**config.mk**
```make
export PLATFORM = asap7
export DESIGN_NAME = peaks_readout_bridge
export DESIGN_NICKNAME = d
export VERILOG_FILES = /design/src/rtl/peaks_readout_bridge.sv
export SDC_FILE = /design/constraint.sdc
export NUM_CORES = 1
export LEC_CHECK = 0
export BUFFER_PORTS_ARGS = -buffer_cell BUFx2_ASAP7_75t_R
export CAP_MARGIN = 20
export CELL_PAD_IN_SITES_DETAIL_PLACEMENT = 1
export CELL_PAD_IN_SITES_GLOBAL_PLACEMENT = 1
export CORE_MARGIN = 1.5
export CORE_UTILIZATION = 43
export CORNER = BC
export DETAILED_ROUTE_END_ITERATION = 8
export HOLD_SLACK_MARGIN = 2.0
export PLACE_DENSITY_LB_ADDON = 0.05
export SYNTH_ARGS = -nofsm -noshare
export SYNTH_HDL_FRONTEND = slang
export SYNTH_SLANG_ARGS = --single-unit
```
**constraint.sdc**
```tcl
# times in ps, capacitances in fF
create_clock -name clk -period 224 [get_ports clk]
set_clock_uncertainty 20 [all_clocks]
set_input_delay 22.4 -clock clk [delete_from_list [all_inputs] [get_ports clk]]
set_output_delay 22.4 -clock clk [all_outputs]
set_load 10 [all_outputs]
```
**src/rtl/peaks_readout_bridge.sv**
```systemverilog
// Host readout bridge: captures peak frames into a latest bank and exposes a host-frozen
// snapshot bank, status, dropped-frame count and interrupt over an 8-bit byte-addressed bus.
module peaks_readout_bridge #(
    parameter int unsigned PEAKS      = 6,
    parameter int unsigned TIME_BYTES = 4,
    parameter int unsigned FREQ_BYTES = 1,
    parameter int unsigned AMPL_BYTES = 3,
    parameter int unsigned ADDR_W     = 8,
    parameter logic [7:0]  MAGIC      = 8'h5A
) (
    input  logic                           clk,
    input  logic                           reset,
    input  logic                           peaks_valid,
    input  logic [8*TIME_BYTES-1:0]        counter_in,
    input  logic [PEAKS*8*FREQ_BYTES-1:0]  freqs_in,
    input  logic [PEAKS*8*AMPL_BYTES-1:0]  ampls_in,
    input  logic                           chipselect,
    input  logic                           write,
    input  logic [ADDR_W-1:0]              address,
    input  logic [7:0]                     writedata,
    output logic [7:0]                     readdata,
    output logic                           irq
);

    localparam int unsigned TW        = 8 * TIME_BYTES;
    localparam int unsigned FW        = 8 * FREQ_BYTES;
    localparam int unsigned AW        = 8 * AMPL_BYTES;
    localparam int unsigned TIME_BASE = 4;
    localparam int unsigned FREQ_BASE = TIME_BASE + TIME_BYTES;
    localparam int unsigned AMPL_BASE = FREQ_BASE + PEAKS * FREQ_BYTES;
    localparam int unsigned MAP_SIZE  = 2 ** ADDR_W;

    logic [TW-1:0]       latest_cnt_q, latest_cnt_d;
    logic [PEAKS*FW-1:0] latest_freqs_q, latest_freqs_d;
    logic [PEAKS*AW-1:0] latest_ampls_q, latest_ampls_d;
    logic [TW-1:0]       snap_cnt_q, snap_cnt_d;
    logic [PEAKS*FW-1:0] snap_freqs_q, snap_freqs_d;
    logic [PEAKS*AW-1:0] snap_ampls_q, snap_ampls_d;
    logic                pending_q, pending_d;
    logic [7:0]          dropped_q, dropped_d;
    logic                auto_q, auto_d;
    logic                irq_en_q, irq_en_d;
    logic                irq_q, irq_d;
    logic [7:0]          readdata_q, readdata_d;

    logic                ctrl_wr;
    logic                snap_cmd;
    logic [7:0]          data_bytes [MAP_SIZE];
    logic                unused_wdata;

    assign unused_wdata = ^writedata[7:3];

    always_comb begin
        ctrl_wr        = chipselect && write && (address == ADDR_W'(2));
        snap_cmd       = ctrl_wr && writedata[0];
        latest_cnt_d   = latest_cnt_q;
        latest_freqs_d = latest_freqs_q;
        latest_ampls_d = latest_ampls_q;
        snap_cnt_d     = snap_cnt_q;
        snap_freqs_d   = snap_freqs_q;
        snap_ampls_d   = snap_ampls_q;
        pending_d      = pending_q;
        dropped_d      = dropped_q;
        auto_d         = auto_q;
        irq_en_d       = irq_en_q;

        if (snap_cmd) begin
            snap_cnt_d   = latest_cnt_q;
            snap_freqs_d = latest_freqs_q;
            snap_ampls_d = latest_ampls_q;
            pending_d    = 1'b0;
            dropped_d    = 8'h00;
        end
        if (ctrl_wr) begin
            auto_d   = writedata[1];
            irq_en_d = writedata[2];
        end
        // Capture uses the mode in force before any concurrent CTRL write.
        if (peaks_valid) begin
            latest_cnt_d   = counter_in;
            latest_freqs_d = freqs_in;
            latest_ampls_d = ampls_in;
            if (auto_q) begin
                snap_cnt_d   = counter_in;
                snap_freqs_d = freqs_in;
                snap_ampls_d = ampls_in;
            end else begin
                pending_d = 1'b1;
                if (pending_q && !snap_cmd && (dropped_q != 8'hFF)) begin
                    dropped_d = dropped_q + 8'd1;
                end
            end
        end
        irq_d = pending_d & irq_en_d;
    end

    // Big-endian byte view of the snapshot bank, indexed directly by bus address.
    always_comb begin
        for (int i = 0; i < MAP_SIZE; i++) begin
            data_bytes[i] = 8'h00;
        end
        for (int b = 0; b < TIME_BYTES; b++) begin
            data_bytes[ADDR_W'(TIME_BASE + b)] = snap_cnt_q[(TIME_BYTES - 1 - b) * 8 +: 8];
        end
        for (int p = 0; p < PEAKS; p++) begin
            for (int k = 0; k < FREQ_BYTES; k++) begin
                data_bytes[ADDR_W'(FREQ_BASE + p * FREQ_BYTES + k)] =
                    snap_freqs_q[p * FW + (FREQ_BYTES - 1 - k) * 8 +: 8];
            end
            for (int k = 0; k < AMPL_BYTES; k++) begin
                data_bytes[ADDR_W'(AMPL_BASE + p * AMPL_BYTES + k)] =
                    snap_ampls_q[p * AW + (AMPL_BYTES - 1 - k) * 8 +: 8];
            end
        end
    end

    always_comb begin
        readdata_d = readdata_q;
        if (chipselect && !write) begin
            case (address)
                ADDR_W'(0): readdata_d = {5'b0, irq_en_q, auto_q, pending_q};
                ADDR_W'(1): readdata_d = dropped_q;
                ADDR_W'(2): readdata_d = {5'b0, irq_en_q, auto_q, 1'b0};
                ADDR_W'(3): readdata_d = MAGIC;
                default:    readdata_d = data_bytes[address];
            endcase
        end
    end

    always_ff @(posedge clk) begin
        if (reset) begin
            latest_cnt_q   <= '0;
            latest_freqs_q <= '0;
            latest_ampls_q <= '0;
            snap_cnt_q     <= '0;
            snap_freqs_q   <= '0;
            snap_ampls_q   <= '0;
            pending_q      <= 1'b0;
            dropped_q      <= 8'h00;
            auto_q         <= 1'b0;
            irq_en_q       <= 1'b0;
            irq_q          <= 1'b0;
            readdata_q     <= 8'h00;
        end else begin
            latest_cnt_q   <= latest_cnt_d;
            latest_freqs_q <= latest_freqs_d;
            latest_ampls_q <= latest_ampls_d;
            snap_cnt_q     <= snap_cnt_d;
            snap_freqs_q   <= snap_freqs_d;
            snap_ampls_q   <= snap_ampls_d;
            pending_q      <= pending_d;
            dropped_q      <= dropped_d;
            auto_q         <= auto_d;
            irq_en_q       <= irq_en_d;
            irq_q          <= irq_d;
            readdata_q     <= readdata_d;
        end
    end

    assign readdata = readdata_q;
    assign irq      = irq_q;

endmodule

```
==> metrics.cfg, run 1 <==
[drt]
drc = 0
first_pass_iters = 4
routed_wl_mm = 11.8
ant_nets = 0
via_per_inst = 7.03
avgRoutedWirePerCell_um = 2.47
vias = 33600
drt_iter0_drc = 785

[die]
start_util_pct = 43.3
dieArea_um2 = 1010
die_h_um = 31.8
die_w_um = 31.8
design.core.area_um2 = 822
row_count = 106
pin_count = 254

[critical_path]
rr_startpoint = auto_q$_SDFFE_PP0P_
path_class = reg2reg
critPathRequiredTime_ps = 269
worst_r2r_path_depth = 7
end_kind = flop
cp.arrival_ps = 271
r2r_slack_ps = -2
worstReg2RegEnd = snap_ampls_q[53]$_SDFF_PP0_
critPathLaunchType = flop
path_max_fanout = 34

[outcome]
violations = negative setup slack
status = finished, violations left

[clocking]
clk_path_buf_depth = 3
path_clk_slew_ps = 14
cts.sinks = 468
cts-buffers-inserted = 27
htree_levels = 1
clock_latency_ps = 80
cts_root_buffer = BUFx8
cts_tree = built

[sta]
maxSlewHeadroom_pct = 61.5
fmax_ghz = 4.42
hold_slack_ps = 2.80
worstMarginPinSlew_ps = 123
finalCritPeriodShare_pct = 101
timing.final.crit_period_ps = 226
slew_viol_final = 0
rsz0062_at_grt = true
fin_tns_setup_ps = -9.97
worst_slack_ps = -2.19
hold_viol_final = 0
final-setup-viol-count = 8

[grt]
grt_pass1_vias = 28800
grt_max_degree = 95
gr-total-overflow = 0
grt_usage_pct = 11.6
grt_pass1_wl_mm = 15.2

[yosys]
syn-cell-area_um2 = 356
ys_types = 30
synth_warnings = 1
yosysSeqAreaShare_pct = 38.3
synth_fp_nets = 3245
synthTopCellsByArea = DFFHQNx1 38%, OA211x2 17%, NAND2x1 13%
ys.flop_type = DFFHQNx1
synthCells = 3000
yosysMostFrequentCell = INVx1
synthAdderAreaFrac_pct = 0
synth-xor-area-share_pct = 0.0901
synth.ff_latch_count = 468
async_flop_share_pct = 0
synth_top_cell_by_area = DFFHQNx1
synth_comb_area_leader = compound AO/OA/AOI/OAI gates
synth_compound_area_share_pct = 27.8
synth_top_area_share_pct = 38.3
syn_area_per_cell_um2 = 0.119
synth_commonest_cells = 555 x INVx1, 526 x NAND2x1, 523 x OA211x2
synth-simple-area-share_pct = 20.6

[hold_path]
min_from = freqs_in[15]
holdCritPathClass = in2reg
hold_path_depth = 7
worstHoldEndpoint = latest_freqs_q[15]$_SDFFE_PP0P_

[placement]
portBuffers = 248
globalplace.congestion = 0.576
preCtsSetupSlack_ps = -33.2
dpl.hpwl_mm = 6.85

[final_layout]
n_antenna_cell = 0
area_delta_synth_final_pct = 37.3
drive_gt1_share_pct = 57.9
nets = 4744
fillers = 6619

[power_and_ir_drop]
p_leak_uw = 0.341
cellPowerDensity_nw_per_um2 = 14500
ir_worst_vdd_v = 0.00765

[flow_run]
drv_cap = 0

==> worst max-delay path, stage by stage (launching register included) <==
cell,delay (ps)
DFFHQNx2,50
INVx3,12
BUFx10,22
BUFx6f,20
AND3x1,26
BUFx2,14
OA21x2,15
BUFx2,13
==> layer usage <==
| layer | part of all wire, % | vias up | GRT usage, % | wire length [um] |
|---|---|---|---|---|
| M7 | 0 | - | 0 | 0 |
| M6 | 0 | 0 | 0 | 0 |
| M5 | 2.9 | 2 | 1.83 | 339 |
| M4 | 7.5 | 245 | 2.14 | 888 |
| M3 | 52 | 1604 | 24.7 | 6210 |
| M2 | 37 | 18800 | 27.6 | 4400 |
| M1 | - | 13000 | - | - |
==> how the worst max path moves through the flow <==
| stage | start | endpoint | slack (ps) | depth (start not counted) |
|---|---|---|---|---|
| floorplan | address[4] | snap_ampls_q[88]$_SDFF_PP0_ | 0.09 | 10 |
| global placement | address[0] | readdata[7]$_SDFFE_PP0P_ | -32 | 9 |
| detailed placement | address[0] | readdata[7]$_SDFFE_PP0P_ | -33 | 9 |
| CTS | auto_q$_SDFFE_PP0P_ | snap_ampls_q[124]$_SDFF_PP0_ | 3 | 7 |
| global route | auto_q$_SDFFE_PP0P_ | snap_ampls_q[11]$_SDFF_PP0_ | -5 | 7 |
| finish | auto_q$_SDFFE_PP0P_ | snap_ampls_q[53]$_SDFF_PP0_ | -2 | 7 |
==> report_power, final <==
group / internal, uW / leakage, uW / switching, uW
Combinational: 634 / 0.254 / 572
Sequential: 3260 / 0.0761 / 38.8
Clock: 1420 / 0.0112 / 1160
==> area by class of cell <==
cell class              count  area (um^2)  share of cell area [%]
repair buffers           1737          136                    27.7
well taps                 266         7.76                    1.59
inverters                 557         24.5                    5.00
flip-flops and latches    468          136                    27.9
clock inverters             1       0.0729                  0.0149
clock buffers              47         11.5                    2.35
multi-input cells        1708          173                    35.4
==> cells in the final DEF, fill, tap and decap left out, types with 2 or more instances in the layout <==
cell type,instances
DFFHQNx1,467
OA21x2,242
AND3x1,229
INVx1,553
INVx2,2
XOR2x2,2
BUFx12,5
OR5x1,2
OR2x2,21
BUFx2,1559
AO21x1,24
BUFx8,4
BUFx24,5
OA33x2,6
AND2x2,20
AOI22x1,2
NOR2x1,7
OR3x1,12
OA22x2,7
OAI21x1,31
AO32x1,8
BUFx3,99
NAND2x1,525
BUFx16f,26
OR4x1,9
INVx3,3
OAI22x1,6
BUFx6f,78
AO221x1,24
BUFx4f,7
NOR3x1,3
OA211x2,523
==> cells by family after synthesis <==
| family | count (synthesis) |
|---|---|
| AO/OA/AOI/OAI | 874 |
| XOR/XNOR | 2 |
| buffers and inverters | 824 |
| flip-flops | 468 |
| AND/OR/NAND/NOR | 832 |
==> sequential cells by signal, indices dropped and copies added (netlist names) <==
signal,flops
snap_cnt_q,32
latest_cnt_q,32
irq,1
auto_q,1
snap_ampls_q,144
snap_freqs_q,48
readdata,8
latest_freqs_q,48
dropped_q,8
irq_en_q,1
latest_ampls_q,144
pending_q,1
==> stage by stage <==
stage | instances | utilization (%) | area, um^2 | total power, uW
after global placement | 3414 | 46.2 | 380 | 4200
after detailed placement | 3414 | 46.2 | 380 | 4210
final | 4784 | 59.5 | 489 | 7090
after global routing | 4784 | 59.5 | 489 | 7240
after CTS | 4155 | 53.8 | 442 | 6880
after floorplan | 3000 | - | 356 | 3970
==> timing repair <==
item,in CTS,in global routing
gates resized for setup,0,12
hold buffers,693,622
setup buffers,0,5
endpoints found under the hold margin,462,437
endpoints found under the setup margin,0,102
Note: power is estimated with default switching activity, not from simulation.
==> run 2: changes to the inputs <==
ABC_AREA = 1   (was not set)
GPL_TIMING_DRIVEN = 0   (was not set)
TNS_END_PERCENT = 5   (was not set)
==> run 2 against run 1 <==
  * The run ends with negative hold slack, negative setup slack unresolved
  * Clock power grew 5%
  * Register-to-register slack is essentially flat
  * First-iteration DRC count shrank 22%
  * Via count shrank 0.43%
  * Area after synthesis shrank 0.28%
  * Die area shrank 0.25%
  * Core utilization grew 1.4 points
  * Fmax shrank 0.45%
  * Sequential share of layout area shrank 0.33 points
  * Wire length grew 12%
  * Largest cell class unchanged
==> metrics.cfg, run 2 <==
[placement]
dpl.hpwl_mm = 7.56  ; +10%
portBuffers = 243  ; -2.0%
globalplace.congestion = 0.584  ; +1.4%
dp_cells = 3224  ; -5.6%
placed_cell_area_um2 = 381  ; +0.12%

[final_layout]
fillers = 6514  ; -1.6%
drive_gt1_share_pct = 50.3  ; -7.6 points
mostFrequentLayoutCells = 1792 x BUFx2, 467 x DFFHQNx1, 466 x NAND2x1
final_common_cell = BUFx2
instances_no_fill = 4658  ; -2.6%
n_antenna_cell = 0  ; unchanged
area_delta_synth_final_pct = 39.3
reg.largest.list = latest_ampls_q (144), snap_ampls_q (144)
postLayoutCellArea_um2 = 495  ; +1.2%
nets = 4619  ; -2.6%

[drt]
drc = 0  ; unchanged
dr_wl_m4_mm = 1.04  ; +17%
routed_wl_mm = 13.2  ; +12%
first_pass_iters = 4  ; unchanged
vias = 33500  ; -0.43%
m3WireLength_mm = 6.83  ; +10%
avgRoutedWirePerCell_um = 2.84  ; +15%
wl_m2_mm = 4.84  ; +10%
via_per_inst = 7.19  ; +2.3%
drt_iter0_drc = 611  ; -22%
ant_nets = 0  ; unchanged

[die]
row_count = 105  ; -0.94%
die_h_um = 31.7  ; -0.13%
die_w_um = 31.7  ; -0.13%
pin_count = 254  ; unchanged
dieArea_um2 = 1010  ; -0.25%
start_util_pct = 43.7  ; +0.37 points
design.core.area_um2 = 813  ; -1.1%

[sta]
final-setup-viol-count = 12  ; +4
fmax_ghz = 4.40  ; -0.45%
worstMarginPinSlew_ps = 80.9  ; -42.2 ps
slew_viol_final = 0  ; unchanged
worst_slack_ps = -3.20  ; -1.02 ps
timing.final.crit_period_ps = 227  ; +1.02 ps
hold_slack_ps = -0.559  ; -3.35 ps
maxSlewHeadroom_pct = 74.7  ; +13 points
rsz0062_at_grt = true
finalCritPeriodShare_pct = 101  ; +0.45 points
hold_viol_final = 1  ; +1

[yosys]
synth_top_cell_by_area = DFFHQNx1
synth_top_area_share_pct = 38.4  ; +0.11 points
yosysSeqAreaShare_pct = 38.4  ; +0.11 points
synthTopCellsByArea = DFFHQNx1 38%, NAND2x1 11%, AOI22x1 10%
synth_fp_nets = 2963  ; -8.7%
ys.flop_type = DFFHQNx1
synthCells = 2718  ; -9.4%
syn-cell-area_um2 = 355  ; -0.28%
synth_commonest_cells = 468 x DFFHQNx1, 466 x NAND2x1, 334 x NOR2x1
async_flop_share_pct = 0  ; unchanged
synth_warnings = 1  ; unchanged
ys_types = 31  ; +3.3%
syn_area_per_cell_um2 = 0.131  ; +10%
yosysMostFrequentCell = DFFHQNx1
synth.ff_latch_count = 468  ; unchanged

[power_and_ir_drop]
p_sw_uw = 2000  ; +13%
cellPowerDensity_nw_per_um2 = 15000  ; +3.7%
pwr-share-clk_pct = 36.4  ; about the same
intPower_uw = 5440  ; +2.3%
ir_worst_vdd_v = 0.00866  ; +13%
p_seq_share_pct = 45.2  ; -1.3 points
p_leak_uw = 0.320  ; -6.2%
power_frac_comb_pct = 18.4  ; +1.4 points
swShare_pct = 26.9  ; +1.9 points

[outcome]
status = finished, violations left
violations = negative hold slack, negative setup slack

[grt]
grt_usage_pct = 12.7  ; +1.1 points
grt_pass1_vias = 27600  ; -4.1%
grt_max_degree = 25  ; -74%
grt_pass1_wl_mm = 16.1  ; +5.9%
gr-total-overflow = 0  ; unchanged

[critical_path]
cp.arrival_ps = 272  ; about the same
critPathRequiredTime_ps = 269  ; about the same
path_max_fanout = 10  ; -71%
path_class = reg2reg
end_kind = flop
critPathLaunchType = flop

[hold_path]
holdCritPathClass = in2reg

[clocking]
cts-buffers-inserted = 27  ; unchanged
cts_root_buffer = BUFx8
cts_tree = built
clock_latency_ps = 82  ; +2 ps
htree_levels = 1  ; unchanged
postCtsSetupBuffers = 0  ; unchanged
path_clk_slew_ps = 19  ; +5 ps
clk_path_buf_depth = 3  ; unchanged
cts.sinks = 468  ; unchanged

[flow_run]
drv_cap = 0  ; unchanged

[run 2: final cells by class]
| cell class | instances | area [um^2] | area share, % |
|---|---|---|---|
| buffer | 235 | 19.4 | 3.93 |
| clock buffer | 37 | 11.0 | 2.22 |
| clock inverter | 13 | 1.63 | 0.330 |
| inverter | 250 | 11.3 | 2.28 |
| multi-input combinational | 1765 | 188 | 38.1 |
| sequential | 468 | 136 | 27.6 |
| tap | 263 | 7.67 | 1.55 |
| timing repair buffer | 1627 | 119 | 24.0 |
[run 2: logic make-up after synthesis]
kind of cell	Yosys count	synth area share [%]
flip-flops	468	38.4
AND/OR/NAND/NOR	827	20.7
XOR/XNOR	2	0.0903
buffers and inverters	485	8.52
AO/OA/AOI/OAI	936	32.3
[run 2: critical path: stages, from the launching register on]
cell and delay [ps]:
DFFHQNx2 52, NOR2x2 22, BUFx3 32, BUFx2 35, NOR2x1 19, AOI22x1 14, AOI21x1 12
[run 2: path summary, 6_finish.rpt]
check / slack [ps] / startpoint / cells past startpoint / to
setup / recovery: -3 / auto_q$_SDFFE_PP0P_ / 6 / snap_freqs_q[32]$_SDFF_PP0_
setup reg to reg: -3 / auto_q$_SDFFE_PP0P_ / 6 / snap_freqs_q[32]$_SDFF_PP0_
hold / removal: -0.6 / freqs_in[17] / 8 / snap_freqs_q[17]$_SDFF_PP0_
hold reg to reg: 21 / dropped_q[7]$_SDFF_PP0_ / 1 / dropped_q[7]$_SDFF_PP0_
[run 2: power groups by stage]
stage	Combinational, uW	Clock (uW)	Sequential [uW]
2_1_floorplan	562	0	3450
3_3_place_gp	775	0	3450
3_5_place_dp	785	0	3460
4_1_cts	1040	2710	3360
5_1_grt	1410	2790	3360
6_report	1370	2710	3360
[run 2: timing repair]
item	4_1_cts	5_1_grt
endpoints found under the setup margin	222	156
endpoints found under the hold margin	468	390
resized for setup	9	23
hold buffers	656	728
pin swaps	0	1
[run 2: metrics by stage]
step / total power, uW / setup slack [ps] / setup TNS [ps] / util (%)
2_1_floorplan: 4010 / -0.244 / -2.44 / -
3_3_place_gp: 4230 / -48.0 / -9124 / 46.8
3_5_place_dp: 4240 / -48.2 / -9137 / 46.8
4_1_cts: 7100 / 0.477 / 0 / 54.3
5_1_grt: 7560 / -9.34 / -284 / 60.8
6_report: 7440 / -3.20 / -14.1 / 60.8
[run 2: layer usage]
metal / part of all wire (%) / up-vias / GRT usage, %
M7: 0 / - / 0
M6: 0 / 0 / 0
M5: 3.9 / 0 / 2.63
M4: 7.9 / 323 / 2.41
M3: 52 / 1933 / 26.2
M2: 37 / 18800 / 30.4
M1: - / 12400 / -
